===== src/rtl/systemizer_mem_pkg.sv =====
// Shared sizing defaults, CLOG2 helper and FSM encoding for the systemizer matrix memory.
package systemizer_mem_pkg;

   function automatic int clog2(input int value);
      int result;
      result = 32'sd0;
      for (int i = 0; i < 31; i++) begin
         if ((32'sd1 <<< i) < value) result = i + 32'sd1;
      end
      return result;
   endfunction

   localparam int DEPTH_DEF = 40;
   localparam int DW_DEF    = 2 * clog2(3);
   localparam int AW_DEF    = clog2(DEPTH_DEF);

   typedef enum logic [2:0] {
      ST_IDLE  = 3'd0,
      ST_LOAD  = 3'd1,
      ST_READY = 3'd2,
      ST_RUN   = 3'd3,
      ST_DUMP  = 3'd4
   } state_t;

endpackage


===== src/rtl/systemizer_mem_sys_ram.sv =====
// Single-clock matrix word store: one write port, one registered read-first read port.
module sys_ram
   import systemizer_mem_pkg::*;
#(
   parameter int  DEPTH = DEPTH_DEF,
   parameter int  DW    = DW_DEF,
   localparam int AW    = clog2(DEPTH)
) (
   input  logic          clk,
   input  logic          we,
   input  logic [AW-1:0] waddr,
   input  logic [DW-1:0] wdata,
   input  logic          re,
   input  logic [AW-1:0] raddr,
   output logic [DW-1:0] rdata
);

   logic [DW-1:0] mem_r [DEPTH];

   // Write port; the caller only presents in-range addresses.
   always_ff @(posedge clk) begin
      if (we) mem_r[waddr] <= wdata;
   end

   // Registered read; sampling before the write lands gives old data on a collision.
   always_ff @(posedge clk) begin
      if (re) rdata <= mem_r[raddr];
   end

endmodule


===== src/rtl/systemizer_mem.sv =====
// Matrix memory front end: host load/dump sequencing around a systemizer run window.
module systemizer_mem
   import systemizer_mem_pkg::*;
#(
   parameter int  DEPTH = DEPTH_DEF,
   parameter int  DW    = DW_DEF,
   localparam int AW    = clog2(DEPTH)
) (
   input  logic          clk,
   input  logic          rst,
   input  logic          host_load,
   input  logic          host_go,
   input  logic          host_in_valid,
   input  logic [DW-1:0] host_in_data,
   output logic          host_out_valid,
   output logic [DW-1:0] host_out_data,
   input  logic          host_out_ready,
   output logic          load_done,
   output logic          err,
   output logic          sys_start,
   input  logic          sys_done,
   input  logic          sys_rd_en,
   input  logic [AW-1:0] sys_rd_addr,
   output logic [DW-1:0] sys_rd_data,
   input  logic          sys_wr_en,
   input  logic [AW-1:0] sys_wr_addr,
   input  logic [DW-1:0] sys_wr_data
);

   localparam logic [AW-1:0] LAST    = AW'(DEPTH - 1);
   localparam logic [AW:0]   DEPTH_X = (AW + 1)'(DEPTH);

   state_t        state_r, state_s;
   logic [AW-1:0] cnt_r;
   logic          sys_start_r, load_done_r, err_r;
   logic          dump_pend_r, host_out_valid_r;
   logic [DW-1:0] host_out_data_r;
   logic          sys_rd_fresh_r;
   logic [DW-1:0] sys_rd_hold_r;

   logic          in_run_s, rd_ok_s, wr_ok_s, bad_s;
   logic          load_wr_s, load_last_s, accept_s, dump_last_s, issue_s;
   logic          ram_we_s, ram_re_s;
   logic [AW-1:0] ram_waddr_s, ram_raddr_s;
   logic [DW-1:0] ram_wdata_s, ram_q_s;

   assign in_run_s    = (state_r == ST_RUN);
   assign rd_ok_s     = in_run_s && sys_rd_en && ({1'b0, sys_rd_addr} < DEPTH_X);
   assign wr_ok_s     = in_run_s && sys_wr_en && ({1'b0, sys_wr_addr} < DEPTH_X);
   assign bad_s       = in_run_s && ((sys_rd_en && !rd_ok_s) || (sys_wr_en && !wr_ok_s));
   assign load_wr_s   = (state_r == ST_LOAD) && host_in_valid && !host_load;
   assign load_last_s = load_wr_s && (cnt_r == LAST);
   assign accept_s    = (state_r == ST_DUMP) && host_out_valid_r && host_out_ready;
   assign dump_last_s = accept_s && (cnt_r == LAST);
   // Fetch the first word on entry, then prefetch the next word on each acceptance.
   assign issue_s     = (state_r == ST_DUMP) &&
                        ((!host_out_valid_r && !dump_pend_r) || (accept_s && (cnt_r != LAST)));

   // Route the RAM ports to whichever agent owns the array in the current state.
   always_comb begin
      ram_we_s    = 1'b0;
      ram_waddr_s = cnt_r;
      ram_wdata_s = host_in_data;
      ram_re_s    = 1'b0;
      ram_raddr_s = cnt_r;
      case (state_r)
         ST_LOAD: ram_we_s = load_wr_s;
         ST_RUN: begin
            ram_we_s    = wr_ok_s;
            ram_waddr_s = sys_wr_addr;
            ram_wdata_s = sys_wr_data;
            ram_re_s    = rd_ok_s;
            ram_raddr_s = sys_rd_addr;
         end
         ST_DUMP: begin
            ram_re_s    = issue_s;
            ram_raddr_s = accept_s ? (cnt_r + AW'(1)) : cnt_r;
         end
         default: ram_we_s = 1'b0;
      endcase
   end

   sys_ram #(.DEPTH(DEPTH), .DW(DW)) u_ram (
      .clk   (clk),
      .we    (ram_we_s),
      .waddr (ram_waddr_s),
      .wdata (ram_wdata_s),
      .re    (ram_re_s),
      .raddr (ram_raddr_s),
      .rdata (ram_q_s)
   );

   // State register.
   always_ff @(posedge clk or posedge rst) begin
      if (rst) state_r <= ST_IDLE;
      else     state_r <= state_s;
   end

   // Next-state decode.
   always_comb begin
      state_s = state_r;
      case (state_r)
         ST_IDLE:  state_s = host_load   ? ST_LOAD  : ST_IDLE;
         ST_LOAD:  state_s = load_last_s ? ST_READY : ST_LOAD;
         ST_READY: state_s = host_go     ? ST_RUN   : ST_READY;
         ST_RUN:   state_s = sys_done    ? ST_DUMP  : ST_RUN;
         ST_DUMP:  state_s = dump_last_s ? ST_IDLE  : ST_DUMP;
         default:  state_s = ST_IDLE;
      endcase
   end

   // Shared load/dump word counter.
   always_ff @(posedge clk or posedge rst) begin
      if (rst) begin
         cnt_r <= {AW{1'b0}};
      end else begin
         case (state_r)
            ST_IDLE: if (host_load) cnt_r <= {AW{1'b0}};
            ST_LOAD: begin
               if (host_load || load_last_s) cnt_r <= {AW{1'b0}};
               else if (load_wr_s)           cnt_r <= cnt_r + AW'(1);
            end
            ST_RUN:  if (sys_done) cnt_r <= {AW{1'b0}};
            ST_DUMP: begin
               if (dump_last_s)   cnt_r <= {AW{1'b0}};
               else if (accept_s) cnt_r <= cnt_r + AW'(1);
            end
            default: cnt_r <= {AW{1'b0}};
         endcase
      end
   end

   // Status flags: one-shot start, load completion, sticky address error.
   always_ff @(posedge clk or posedge rst) begin
      if (rst) begin
         sys_start_r <= 1'b0;
         load_done_r <= 1'b0;
         err_r       <= 1'b0;
      end else begin
         sys_start_r <= (state_r == ST_READY) && host_go;
         err_r       <= err_r | bad_s;
         if (load_last_s)            load_done_r <= 1'b1;
         else if (in_run_s && sys_done) load_done_r <= 1'b0;
      end
   end

   // Dump output register: loads one cycle after each fetch, holds through stalls.
   always_ff @(posedge clk or posedge rst) begin
      if (rst) begin
         dump_pend_r      <= 1'b0;
         host_out_valid_r <= 1'b0;
         host_out_data_r  <= {DW{1'b0}};
      end else begin
         dump_pend_r <= issue_s;
         if (dump_pend_r) begin
            host_out_valid_r <= 1'b1;
            host_out_data_r  <= ram_q_s;
         end else if (accept_s) begin
            host_out_valid_r <= 1'b0;
         end
      end
   end

   // The RAM read register is shared with dump, so keep a held copy of the last systemizer result.
   always_ff @(posedge clk or posedge rst) begin
      if (rst) begin
         sys_rd_fresh_r <= 1'b0;
         sys_rd_hold_r  <= {DW{1'b0}};
      end else begin
         sys_rd_fresh_r <= rd_ok_s;
         sys_rd_hold_r  <= (in_run_s && sys_rd_en && !rd_ok_s) ? {DW{1'b0}} : sys_rd_data;
      end
   end

   assign sys_rd_data    = sys_rd_fresh_r ? ram_q_s : sys_rd_hold_r;
   assign sys_start      = sys_start_r;
   assign load_done      = load_done_r;
   assign err            = err_r;
   assign host_out_valid = host_out_valid_r;
   assign host_out_data  = host_out_data_r;

endmodule

===== config.mk =====
export PLATFORM = asap7
export DESIGN_NAME = systemizer_mem
export DESIGN_NICKNAME = d
export VERILOG_FILES = /design/src/rtl/systemizer_mem_pkg.sv /design/src/rtl/systemizer_mem_sys_ram.sv /design/src/rtl/systemizer_mem.sv
export SDC_FILE = /design/constraint.sdc
export NUM_CORES = 1
export LEC_CHECK = 0
export CAP_MARGIN = 40
export CORE_MARGIN = 1
export CORE_UTILIZATION = 65
export CORNER = BC
export DETAILED_ROUTE_END_ITERATION = 16
export DONT_BUFFER_PORTS = 1
export PLACE_DENSITY_LB_ADDON = 0.3
export SYNTH_ARGS = -nofsm -noshare
export SYNTH_HDL_FRONTEND = slang
export SYNTH_SLANG_ARGS = --single-unit

===== constraint.sdc =====
# times in ps, capacitances in fF
create_clock -name clk -period 710 [get_ports clk]
set_clock_uncertainty 15 [all_clocks]
set_input_delay 142 -clock clk [delete_from_list [all_inputs] [get_ports clk]]
set_output_delay 142 -clock clk [all_outputs]
set_load 3 [all_outputs]

After elaboration in Yosys (flattened, before gate mapping)
Memories as Yosys holds them, arrays and structs flattened. A register that Yosys moved wholly into a read port is not among the register bits.
Index checks and enable logic that the tools add are counted.
- reduce and logical (&&, ||, !) cells: 31
- eq/ne operators: 9
- $add $sub $neg: 1
- multiplexer cells: 26
- magnitude comparators: 2
- bitwise logic cells: 1
- operators with widths (operator ; number):
    6-bit two-way mux ; 7
    6-bit one-hot mux with 4 select lines ; 1
    1-bit logical AND ; 19
    3-bit one-hot mux with 5 select lines ; 1
    6-bit < comparator (second input constant) ; 2
    4-bit two-way mux ; 3
    6-bit one-hot mux with 2 select lines ; 1
    1-bit two-way mux ; 8
    6-bit by 1-bit adder with 6-bit output (second input constant) ; 1
    3-bit by 2-bit equality test with 1-bit output (second input constant) ; 2
    6-bit equality test (second input constant) ; 1
    3-bit two-way mux ; 2
    6-bit inequality test (second input constant) ; 1
    1-bit logical NOT ; 5
    2-bit inequality test (second input constant) ; 2
    1-bit one-hot mux with 2 select lines ; 2
    2-bit nonzero test ; 2
    3-bit by 1-bit equality test with 1-bit output (second input constant) ; 1
    3-bit equality test (second input constant) ; 1
    3-bit logical NOT ; 1
    1-bit logical OR ; 3
    3-bit by 2-bit inequality test with 1-bit output (second input constant) ; 1
    3-bit AND reduction ; 1
    2-bit two-way mux ; 1
    1-bit OR ; 1
- logic and storage cells: 81
- bits of input ports: 29
- output and inout port bits: 12
- RAM bits: 160
- memories kept: 1
- flip-flop bits (word level): 23
- memories (memory ; depth ; width ; read ports ; clocked after Yosys merged registers in ; wr ports ; RTL line ; RTL):
    u_ram.mem_r ; 40 ; 4 ; 1 ; 1 ; 1 ; systemizer_mem_sys_ram.sv:18 ; logic [DW-1:0] mem_r [DEPTH];

Logic depth before layout (Yosys ltp)
Gate-level depths: netlist of run 1.
- depth in word-level cells: 8
- gate-level depth with buffers: 13
- gate-level depth less buffers: 9

Modules after synthesis
Synthesis of run 1 repeated with hierarchy kept, for this count alone.
- cell total of the unflattened synthesis: 1099
- area, all modules: 137.139 µm²
- by module, submodules not included (module ; seq. area each (µm²) ; times used ; cells each ; area an instance (µm²)):
    sys_ram ; 47.822 ; 1 ; 905 ; 112.820
    systemizer_mem ; 8.719 ; 1 ; 194 ; 24.319

Worst setup path after synthesis of run 1
OpenSTA, ideal clock, no wires.
- kind: input-to-reg
- start point: input host_out_ready
- end point: register u_ram.rdata[1] (read register of u_ram.mem_r)
- slack: 344.7 ps
- path buffers: 2
- library setup time: 15.2 ps
- cell stages on the path: 10
- data arrival time: 335.1 ps
- data required time: 679.8 ps
- path through: INVx1 -> OR4x1 -> AO221x1 -> BUFx6f -> BUFx2 -> AO21x1 -> AO22x1 -> OR4x1 -> AO21x1 -> OAI21x1
- longest elaborated chain between the ends: 5
- elaborated cells between the ends (all ways): 7
- those cells by class: mux: 3; reduce/logical: 4
- ends and longest elaborated chain (item ; RTL line ; RTL):
    from (decl) ; systemizer_mem.sv:17 ; input logic host_out_ready,
    1-bit logical AND (*) ; systemizer_mem.sv:53 ; assign accept_s = (state_r == ST_DUMP) && host_out_valid_r && host_out_ready;
    1-bit logical AND ; systemizer_mem.sv:57 ; ((!host_out_valid_r && !dump_pend_r) || (accept_s && (cnt_r != LAST)));
    1-bit logical OR ; systemizer_mem.sv:57 ;
    1-bit logical AND ; systemizer_mem.sv:56 ; assign issue_s = (state_r == ST_DUMP) &&
    1-bit one-hot mux with 2 select lines ; systemizer_mem.sv:66 ; case (state_r)
    to (decl) ; systemizer_mem_sys_ram.sv:15 ; output logic [DW-1:0] rdata
Mark *: on every way between the ends. The rest lies on a longest branch, timed or not.
A chain may end at the register's enable or synchronous reset.

Worst setup path after layout of run 1
- start point: register state_r[2]
- end point: register u_ram.rdata[2] (read register of u_ram.mem_r)
- longest elaborated chain between the ends: 7
- elaborated cells between the ends (all ways): 12
- those cells by class: eq/ne: 2; mux: 3; reduce/logical: 7
- ends and longest elaborated chain (item ; RTL line ; RTL):
    from (decl) ; systemizer_mem.sv:33 ; state_t state_r, state_s;
    from (signal assigned) ; systemizer_mem.sv:96 ; else state_r <= state_s;
    3-bit equality test ; systemizer_mem.sv:53, systemizer_mem.sv:56, systemizer_mem.sv:66 ;
    1-bit logical AND (2 in series) ; systemizer_mem.sv:53 ;
    1-bit logical AND ; systemizer_mem.sv:57 ;
    1-bit logical OR ; systemizer_mem.sv:57 ;
    1-bit logical AND ; systemizer_mem.sv:56 ;
    1-bit one-hot mux with 2 select lines ; systemizer_mem.sv:66 ;
Parallel ways exist; a longest one is shown, timed or not.

==> results of run 1 <==
## area by class of cell
| type | count | share of cell area (%) |
|---|---|---|
| inverters | 50 | 1.53 |
| flip-flops and latches | 187 | 39.0 |
| clock inverters | 12 | 1.14 |
| clock buffers | 20 | 2.85 |
| well taps | 108 | 2.17 |
| multi-input cells | 768 | 52.1 |
| repair buffers | 6 | 0.522 |
| tie cells | 23 | 0.693 |
## power breakdown
group	leakage (nW)	internal [mW]	total, mW	switching (mW)
clock	4.99	0.178	0.345	0.167
sequential	23.7	0.416	0.435	0.0187
combinational	70.9	0.0566	0.126	0.0690
total	99.6	0.651	0.906	0.255
## metrics by stage
stage          util (%)  power, mW
6_report           68.0      0.906
5_1_grt            68.0      0.921
4_1_cts            68.0      0.904
3_5_place_dp       65.3      0.572
3_3_place_gp       65.0      0.569
2_1_floorplan         -      0.564
## worst register-to-register path: cells and delay by family (launching register included)
kind	cells	stage delay [ps]
AOI/OAI and AO/OA	6	195
DFF	1	86
and+or+nand+nor	2	79
buffers and inverters	2	94
## layer usage
metal	vias up	share of wire [%]	GRT usage, %
M3	688	49	24.7
M6	0	0	0
M4	77	13	2.61
M2	5313	36	29.5
M5	0	2.8	2.95
M7	-	0	0
M1	3695	-	-
## synth_stat cells, types with 3 or more instances
cell type / count / area share (%)
OR3x1: 16 / 1.0
OAI21x1: 10 / 0.83
DFFASRHQNx1: 23 / 6.2
AOI221x1: 3 / 0.44
OA21x2: 120 / 8.7
OR2x2: 19 / 1.2
BUFx6f: 6 / 0.62
AO22x1: 3 / 0.28
NOR2x1: 14 / 0.87
OA211x2: 27 / 2.2
AND2x2: 70 / 4.4
BUFx3: 10 / 0.62
AND3x1: 87 / 5.4
NAND2x1: 154 / 9.6
XNOR2x2: 3 / 0.34
INVx1: 48 / 1.5
AO221x1: 15 / 1.6
BUFx2: 59 / 3.1
AND4x1: 8 / 0.58
AO222x2: 3 / 0.37
AOI21x1: 76 / 6.3
OR4x1: 11 / 0.80
AO21x1: 101 / 6.3
DFFHQNx1: 164 / 34
AO32x1: 14 / 1.2
AOI211x1: 3 / 0.37
## cell families after synthesis
family                 after synthesis  share of synthesized area (%)
AND/OR/NAND/NOR                    384                           24.2
buffers and inverters              126                           5.96
flip-flops                         187                           40.2
AO/OA/AOI/OAI                      381                           29.2
XOR/XNOR                             3                          0.342
other                                1                         0.0311
## how the worst max path moves through the flow
stage | from | endpoint | slack [ps] | cells past startpoint
finish | state_r[2]$_DFF_PP0_ | u_ram.rdata[2]$_DFFE_PP_ | 230 | 10
global route | state_r[2]$_DFF_PP0_ | u_ram.rdata[2]$_DFFE_PP_ | 223 | 10
CTS | state_r[2]$_DFF_PP0_ | u_ram.rdata[2]$_DFFE_PP_ | 240 | 10
detailed placement | host_out_ready | u_ram.rdata[2]$_DFFE_PP_ | 223 | 10
global placement | host_out_ready | u_ram.rdata[2]$_DFFE_PP_ | 228 | 10
floorplan | host_out_ready | u_ram.rdata[1]$_DFFE_PP_ | 345 | 10
## state kept, by name, indices dropped and copies added (netlist names)
name,cells
host_out_data,4
err,1
u_ram.rdata,4
sys_rd_fresh_r,1
dump_pend_r,1
cnt_r,6
host_out_valid,1
sys_rd_hold_r,4
sys_start,1
load_done,1
state_r,3
u_ram.mem_r,160
==> impl_metrics.py, run 1 <==
metrics = {
    "clock_tree": {
        "cts_root_buf": "BUFx4",
        "cts_tree": "done",
        "insertion_delay_ps": 65,
        "clock_sinks": 187,
        "hold_buffers": 0,
        "numCtsBuffers": 17,
        "post-cts-setup-buffer-count": 0,
        "ctsResizeCount": 0,
        "h-tree-depth": 4,
        "cts_buffer_depth": 2,
        "clkSlewWorstSetupHoldPaths_ps": 16,
    },
    "route": {
        "dr.pass1.iters": 4,
        "wl_m2_um": 1020,
        "post-route-drc-count": 0,
        "drt-total-wl_um": 2860,
        "via_per_inst": 8.32,
        "antenna_left": 0,
        "vias": 9773,
        "drtIter0Drc": 272,
        "m3_length_um": 1400,
        "drt-wirelength-per-cell_um": 2.44,
        "wl_m4_um": 358,
    },
    "cells_and_area": {
        "drive_gt1_share_pct": 27.1,
        "layout.cells.most_common_list": "164 x DFFHQNx1, 154 x NAND2x1, 120 x OA21x2",
        "multi_input_area_um2": 75.7,
        "stdcell_count": 1174,
        "syn_to_final_growth_pct": 3.20,
        "diodes": 0,
        "regArea_um2": 56.5,
        "layout_commonest_cell": "DFFHQNx1",
        "nNetsFinal": 1082,
        "nFillCells": 1091,
        "design_area_um2": 145,
    },
    "place": {
        "place.gp.congestion": 0.575,
        "dp.cells": 1142,
        "port_buffers": 0,
        "pre_cts_ws_ps": 223,
        "postPlaceCellArea_um2": 139,
        "dp_hpwl_um": 1940,
    },
    "worst_setup_path": {
        "rr_startpoint": "state_r[2]$_DFF_PP0_",
        "crit_chain": "INVx2, AND3x1, AOI221x1, BUFx3, AND2x2, AO21x1, AO221x1, AO221x1, OA211x2, OAI21x1",
        "cp.buffers_inverters": 2,
        "worstSetupEndpointType": "register",
        "critPathMostFrequentCell": "AO221x1",
        "r2r_cells": 10,
        "crit_required_ps": 749,
        "cp.arrival_ps": 519,
        "rrSetupSlack_ps": 230,
        "worst_path_max_delay_cell": "AOI221x1",
        "cp_max_fo": 44,
        "max_stage_delay_ps": 100,
        "worstReg2RegEnd": "u_ram.rdata[2]$_DFFE_PP_",
        "path_delay_family": "compound AO/OA/AOI/OAI gates",
        "crit_type": "register to register",
        "critPathLaunchType": "register",
    },
    "sta": {
        "rsz0062_at_grt": "false",
        "layout_min_cycle_time_ps": 480,
        "finalWorstSetupSlack_ps": 230,
        "setup_viol": 0,
        "slew_headroom_pct": 31.8,
        "slew_viol_final": 0,
        "fin_crit_sh_pct": 67.6,
        "hold_violations": 0,
        "fmaxAchievable_ghz": 2.08,
        "worstMarginPinSlew_ps": 218,
        "hold_slack_ps": 20.7,
        "tns_ps": 0,
    },
    "floorplanning": {
        "fp.dieH_um": 16.7,
        "fp.dieArea_um2": 279,
        "ioPinCount": 41,
        "design.core.area_um2": 213,
        "initial_core_util_pct": 65.9,
        "die_x_um": 16.7,
        "placementRows": 54,
    },
    "global_route": {
        "first_global_vias": 8615,
        "grt_pass1_wl_um": 4420,
        "grt_usage_pct": 12.3,
        "grt_overflow": 0,
        "grt_max_degree": 57,
    },
    "power_and_ir_drop": {
        "p_leak_nw": 99.6,
        "ir_drop_mv": 2.32,
        "power_per_cell_area_nw_per_um2": 6240,
    },
    "synth": {
        "ys_types": 38,
        "yosysWarnings": 1,
        "synth_area_um2": 141,
        "synthCells": 1082,
        "ys.flop_type": "DFFHQNx1",
        "ys_seq_area_share_pct": 40.2,
        "syn-mean-instance-area_um2": 0.130,
        "async_reset_ff_share_pct": 12.3,
        "synth_seq_cells": 187,
    },
    "hold_path": {
        "hp-class": "register to register",
        "min_to": "u_ram.mem_r[4][0]$_DFFE_PP_",
        "min-delay-start": "u_ram.mem_r[4][0]$_DFFE_PP_",
        "whs_path_depth": 1,
    },
    "job": {
        "maxCapViolations": 0,
    },
    "run_status": {
        "outcome": "completed",
    },
}
Note: power is estimated with default switching activity, not from simulation.
==> inputs of run 2 (changes only) <==
ABC_AREA = 1   (was unset)
CORE_UTILIZATION = 64   (was 65)
clock period = 482 ps   (was 710 ps; I/O delays follow)
==> run 2 against run 1 <==
Net effect: sequential share of layout area down 2.4 points; via count is 1.6% higher; clock power up 69%; area after synthesis rose by 5.1%; setup slack lost 150 ps; sequential power rose by 94%; die area is 6.0% higher; combinational power grew to 7.9 times the previous value; critical path depth up 3; power rose to 2.7 times the previous value; critical endpoint is now u_ram.rdata[1]$_DFFE_PP_; largest cell class unchanged.
==> impl_metrics.py, run 2 <==
metrics = {
    "run_status": {
        "outcome": "completed",
    },
    "cells_and_area": {
        "layout_commonest_cell": "AO21x1",
        "largest_register": "u_ram.mem_r",
        "reg_top3": "u_ram.mem_r (160), cnt_r (6)",
        "nNetsFinal": 1172,
        "largest_reg_flops": 160,
        "layout.cells.most_common_list": "210 x AO21x1, 164 x DFFHQNx1, 158 x OAI21x1",
        "drive_gt1_share_pct": 9.78,
        "stdcell_count": 1266,
        "finish.utilization_pct": 68.8,
        "nFillCells": 1159,
        "syn_to_final_growth_pct": 4.49,
        "diodes": 0,
    },
    "synth": {
        "yosysTopAreaCell": "DFFHQNx1",
        "synthCells": 1169,
        "syn-mean-instance-area_um2": 0.126,
        "yosysTopAreaCellShare_pct": 32.4,
        "synth_area_um2": 148,
        "ys_types": 32,
        "synthTopCellsByCount": "210 x AO21x1, 164 x DFFHQNx1, 158 x OAI21x1",
        "ys_seq_area_share_pct": 38.3,
        "async_reset_ff_share_pct": 12.3,
        "yosysWarnings": 1,
        "synth_seq_cells": 187,
        "synth.most_common_cell": "AO21x1",
        "synth.area.top_cells": "DFFHQNx1 32%, OAI21x1 12%, AO21x1 12%, AOI21x1 10%, NAND2x1 7.4%",
        "ys.flop_type": "DFFHQNx1",
    },
    "worst_setup_path": {
        "worstSetupEndpointType": "register",
        "path_delay_family": "simple AND/OR/NAND/NOR gates",
        "critPathLaunchType": "register",
        "rrSetupSlack_ps": 76,
        "cp.arrival_ps": 450,
        "cp.buffers_inverters": 2,
        "max_stage_delay_ps": 62,
        "cp_max_fo": 63,
        "crit_type": "register to register",
        "rr_startpoint": "state_r[2]$_DFF_PP0_",
        "crit_required_ps": 526,
        "r2r_cells": 13,
        "worstReg2RegEnd": "u_ram.rdata[1]$_DFFE_PP_",
        "worst_path_max_delay_cell": "DFFASRHQNx1",
        "critPathMostFrequentCell": "AOI21x1",
        "crit_chain": "INVx1, NOR3x1, NOR2x2, AOI21x1, NAND2x2, BUFx24, AND2x2, OAI21x1, AOI21x1, AOI21x1, NAND2x1, NAND2x1, AOI21x1",
    },
    "hold_path": {
        "min-delay-start": "host_go",
        "whs_path_depth": 1,
        "min_to": "sys_start$_DFF_PP0_",
        "hp-class": "input pin to register",
    },
    "sta": {
        "fin_crit_sh_pct": 84.2,
        "hold_violations": 0,
        "slew_viol_final": 0,
        "tns_ps": 0,
        "slew_headroom_pct": 47.7,
        "worstMarginPinSlew_ps": 167,
        "setup_viol": 0,
        "rsz0062_at_grt": "false",
        "fmaxAchievable_ghz": 2.46,
        "layout_min_cycle_time_ps": 406,
    },
    "clock_tree": {
        "cts_tree": "done",
        "hold_buffers": 0,
        "cts_root_buf": "BUFx4",
        "h-tree-depth": 4,
        "insertion_delay_ps": 64,
        "post-cts-setup-buffer-count": 0,
        "ctsResizeCount": 0,
        "clkSlewWorstSetupHoldPaths_ps": 15,
        "numCtsBuffers": 17,
        "cts_buffer_depth": 2,
        "clock_sinks": 187,
    },
    "place": {
        "dp.cells": 1234,
        "port_buffers": 0,
        "place.gp.congestion": 0.576,
        "dp_hpwl_um": 1950,
    },
    "route": {
        "drtIter0Drc": 217,
        "via_per_inst": 7.85,
        "vias": 9932,
        "m3_length_um": 1410,
        "wl_m4_um": 339,
        "antenna_left": 0,
        "drt-total-wl_um": 2880,
        "drt-wirelength-per-cell_um": 2.27,
        "dr.pass1.iters": 4,
        "wl_m2_um": 1070,
        "post-route-drc-count": 0,
    },
    "power_and_ir_drop": {
        "ir_drop_mv": 4.94,
        "power_per_cell_area_nw_per_um2": 15700,
        "p_leak_nw": 94.8,
    },
    "global_route": {
        "grt_overflow": 0,
        "first_global_vias": 8913,
        "grt_pass1_wl_um": 4610,
        "grt_max_degree": 64,
        "grt_usage_pct": 12.0,
    },
    "floorplanning": {
        "fp.dieH_um": 17.2,
        "ioPinCount": 41,
        "fp.dieArea_um2": 296,
        "design.core.area_um2": 225,
        "initial_core_util_pct": 65.8,
        "die_x_um": 17.2,
        "placementRows": 55,
    },
    "job": {
        "maxCapViolations": 0,
    },
}
-- run 2: worst max path at each step --
stage | cells past startpoint | from | end
2_1_floorplan | 14 | host_out_ready | u_ram.rdata[0]$_DFFE_PP_
3_3_place_gp | 13 | host_out_ready | u_ram.rdata[3]$_DFFE_PP_
3_5_place_dp | 13 | host_out_ready | u_ram.rdata[2]$_DFFE_PP_
4_1_cts | 13 | state_r[2]$_DFF_PP0_ | u_ram.rdata[2]$_DFFE_PP_
5_1_grt | 13 | state_r[2]$_DFF_PP0_ | u_ram.rdata[1]$_DFFE_PP_
6_report | 13 | state_r[2]$_DFF_PP0_ | u_ram.rdata[1]$_DFFE_PP_
-- run 2: kinds of logic (layout without fill, tap and decap cells) --
kind of cell	after synthesis	count (layout)	share of synthesized area, %
xor gates and xnor gates	5	5	0.543
AOI/OAI and AO/OA	520	520	36.8
buffers and inverters	173	138	7.22
other	1	23	0.0296
and+or+nand+nor	283	283	17.1
DFF	187	187	38.3
-- run 2: worst reg2reg max path, delay by kind of cell (launching register included) --
| family | cells | stage delay, ps |
|---|---|---|
| buffers and inverters | 2 | 53 |
| AND/OR/NAND/NOR | 6 | 188 |
| flip-flops | 1 | 62 |
| AO/OA/AOI/OAI | 5 | 83 |
-- run 2: area by class of cell --
type	instances	area (µm²)	area share, %
multi-input combinational	808	80.6	52.2
sequential	187	56.5	36.6
clock buffer	24	5.47	3.54
inverter	87	3.88	2.51
tap	110	3.21	2.08
timing repair buffer	19	2.42	1.57
clock inverter	8	1.37	0.887
tie	23	1.01	0.651
-- run 2: power by group --
| part | switching [mW] | internal [mW] |
|---|---|---|
| Sequential | 0.0797 | 0.762 |
| Clock | 0.247 | 0.336 |
| Combinational | 0.614 | 0.380 |
-- run 2: through the flow --
step | worst slack [ps] | instance area (µm²) | hold WS (ps) | power (mW)
after CTS | 91.6 | 154 | 16.8 | 2.41
after global routing | 67.6 | 154 | 14.0 | 2.48
after floorplan | 150 | 149 | 20.1 | 1.77
after detailed placement | 83.6 | 148 | 21.5 | 1.85
final | 76.3 | 154 | 17.4 | 2.42
after global placement | 89.4 | 147 | 21.1 | 1.84
-- run 2: layer usage --
metal / vias to the layer above / part of all wire (%) / GRT usage (%)
M1: 3844 / - / -
M2: 5432 / 37 / 29.4
M3: 616 / 49 / 23.9
M4: 40 / 12 / 2.47
M5: 0 / 2.2 / 2.60
M6: 0 / 0 / 0
M7: - / 0 / 0
==> inputs of run 3 (changes only) <==
clock period = 410 ps   (was 482 ps; I/O delays follow)
==> run 3 against run 2 <==
Net effect: power up 15%; global-route usage about the same; core utilization up 0.48 points; register-to-register slack worse by 34 ps; cell area up 0.70%; die area unchanged; clock power up 8.9%; via count up 2.2%; sequential power up 18%; combinational power up 18%; first-iteration DRC count down 22%; maximum frequency up 10%; largest power group unchanged.
==> impl_metrics.py, run 3 (same netlist as run 2, synthesis figures left out) <==
metrics = {
    "floorplanning": {
        "die_x_um": 17.2,
        "design.core.area_um2": 225,
        "placementRows": 55,
        "initial_core_util_pct": 65.8,
        "ioPinCount": 41,
        "fp.dieArea_um2": 296,
        "fp.dieH_um": 17.2,
    },
    "sta": {
        "tns_ps": 0,
        "finalWorstSetupSlack_ps": 42.0,
        "rsz0062_at_grt": "false",
        "slew_viol_final": 0,
        "slew_headroom_pct": 55.0,
        "fin_crit_sh_pct": 89.8,
        "worstMarginPinSlew_ps": 144,
        "hold_violations": 0,
        "setup_viol": 0,
        "fmaxAchievable_ghz": 2.72,
        "layout_min_cycle_time_ps": 368,
        "hold_slack_ps": 4.22,
    },
    "hold_path": {
        "hp-class": "input pin to register",
        "min_to": "state_r[2]$_DFF_PP0_",
        "whs_path_depth": 1,
        "min-delay-start": "sys_done",
    },
    "clock_tree": {
        "ctsResizeCount": 0,
        "cts_buffer_depth": 2,
        "clock_sinks": 187,
        "numCtsBuffers": 17,
        "cts_tree": "done",
        "h-tree-depth": 4,
        "clkSlewWorstSetupHoldPaths_ps": 14,
        "post-cts-setup-buffer-count": 0,
        "insertion_delay_ps": 65,
        "cts_root_buf": "BUFx4",
    },
    "power_and_ir_drop": {
        "p_leak_nw": 95.8,
        "power.total_mw": 2.79,
        "power_per_cell_area_nw_per_um2": 17900,
        "ir_drop_mv": 7.38,
    },
    "worst_setup_path": {
        "rrSetupSlack_ps": 42,
        "worst_path_max_delay_cell": "DFFASRHQNx1",
        "cp_max_fo": 46,
        "cp.arrival_ps": 406,
        "crit_required_ps": 448,
        "worstReg2RegEnd": "u_ram.rdata[0]$_DFFE_PP_",
        "worstSetupEndpointType": "register",
        "r2r_cells": 13,
        "crit_type": "register to register",
        "max_stage_delay_ps": 61,
        "rr_startpoint": "state_r[2]$_DFF_PP0_",
        "crit_chain": "INVx1, NOR3x1, NOR2x2, AOI21x1, NAND2x2, INVx4, NAND2x1, AOI21x1, NAND2x1, NAND2x1, AOI21x1, NAND2x1, AOI21x1",
        "critPathLaunchType": "register",
    },
    "cells_and_area": {
        "diodes": 0,
        "layout_commonest_cell": "AO21x1",
        "regArea_um2": 56.5,
        "syn_to_final_growth_pct": 5.22,
        "nFillCells": 1142,
        "largest_register": "u_ram.mem_r",
        "reg_top3": "u_ram.mem_r (160), cnt_r (6)",
        "nNetsFinal": 1193,
        "layout.cells.most_common_list": "210 x AO21x1, 164 x DFFHQNx1, 158 x OAI21x1",
        "drive_gt1_share_pct": 11.4,
        "design_area_um2": 156,
        "largest_reg_flops": 160,
        "multi_input_area_um2": 80.6,
    },
    "route": {
        "dr.pass1.iters": 3,
        "vias": 10200,
        "drt-total-wl_um": 2930,
        "antenna_left": 0,
        "drt-wirelength-per-cell_um": 2.27,
        "post-route-drc-count": 0,
        "via_per_inst": 7.89,
        "drtIter0Drc": 170,
    },
    "global_route": {
        "grt_overflow": 0,
        "grt_usage_pct": 12.0,
        "first_global_vias": 9050,
        "grt_pass1_wl_um": 4630,
        "grt_max_degree": 47,
    },
    "place": {
        "postPlaceCellArea_um2": 149,
        "place.gp.congestion": 0.581,
        "dp_hpwl_um": 2060,
        "pre_cts_ws_ps": 50.2,
        "port_buffers": 0,
    },
    "run_status": {
        "outcome": "completed",
    },
    "job": {
        "maxCapViolations": 0,
    },
}
## run 3: changes by cell type in the layout (fill, tap and decap cells not counted), moves of 2 or more
cell / before / now
INVx3: 1 / 3
BUFx12: 0 / 2
BUFx2: 0 / 3
BUFx24: 5 / 2
INVx6: 3 / 1
BUFx3: 14 / 27
BUFx6f: 3 / 11
## run 3: timing repair
item,in CTS,in global routing
endpoints found under the setup margin,0,0
hold buffers,0,2
hold endpoints to repair,0,2
## run 3: how the worst max path moves through the flow
stage	cells after the start	end	startpoint	slack, ps
after detailed placement	13	u_ram.rdata[3]$_DFFE_PP_	host_out_ready	50
after global placement	13	u_ram.rdata[0]$_DFFE_PP_	host_out_ready	53
after CTS	10	u_ram.mem_r[18][3]$_DFFE_PP_	state_r[2]$_DFF_PP0_	55
final	13	u_ram.rdata[0]$_DFFE_PP_	state_r[2]$_DFF_PP0_	42
after global routing	13	u_ram.rdata[0]$_DFFE_PP_	state_r[2]$_DFF_PP0_	33
after floorplan	14	u_ram.rdata[0]$_DFFE_PP_	host_out_ready	92
## run 3: area by class of cell
cell class | count | area share (%)
clock buffer | 24 | 3.22
tie | 23 | 0.647
timing repair buffer | 40 | 2.64
inverter | 87 | 2.49
clock inverter | 8 | 0.778
sequential | 187 | 36.4
multi-input combinational | 808 | 51.8
tap | 110 | 2.06
## run 3: critical path, delay by kind of cell, from the launching register on
kind,cells,cell delay [ps]
compound gates,4,48
buf+inv,2,54
flops,1,61
simple gates,7,148
## run 3: layer usage
layer / GRT usage [%] / vias to the layer above / wire (µm)
M1: - / 3886 / -
M2: 29.1 / 5586 / 1090
M3: 24.4 / 624 / 1450
M4: 2.89 / 57 / 339
M5: 2.09 / 0 / 44
M6: 0 / 0 / 0
M7: 0 / - / 0
## run 3: power breakdown
group,internal [mW],switching [mW],total [mW]
Combinational,0.441,0.726,1.17
Sequential,0.895,0.0949,0.990
Clock,0.357,0.278,0.635
## run 3: stage by stage
| step | cells | util, % |
|---|---|---|
| after floorplan | 1191 | - |
| after global placement | 1252 | 66.4 |
| after detailed placement | 1253 | 66.4 |
| after CTS | 1285 | 69.2 |
| after global routing | 1287 | 69.3 |
| final | 1287 | 69.3 |
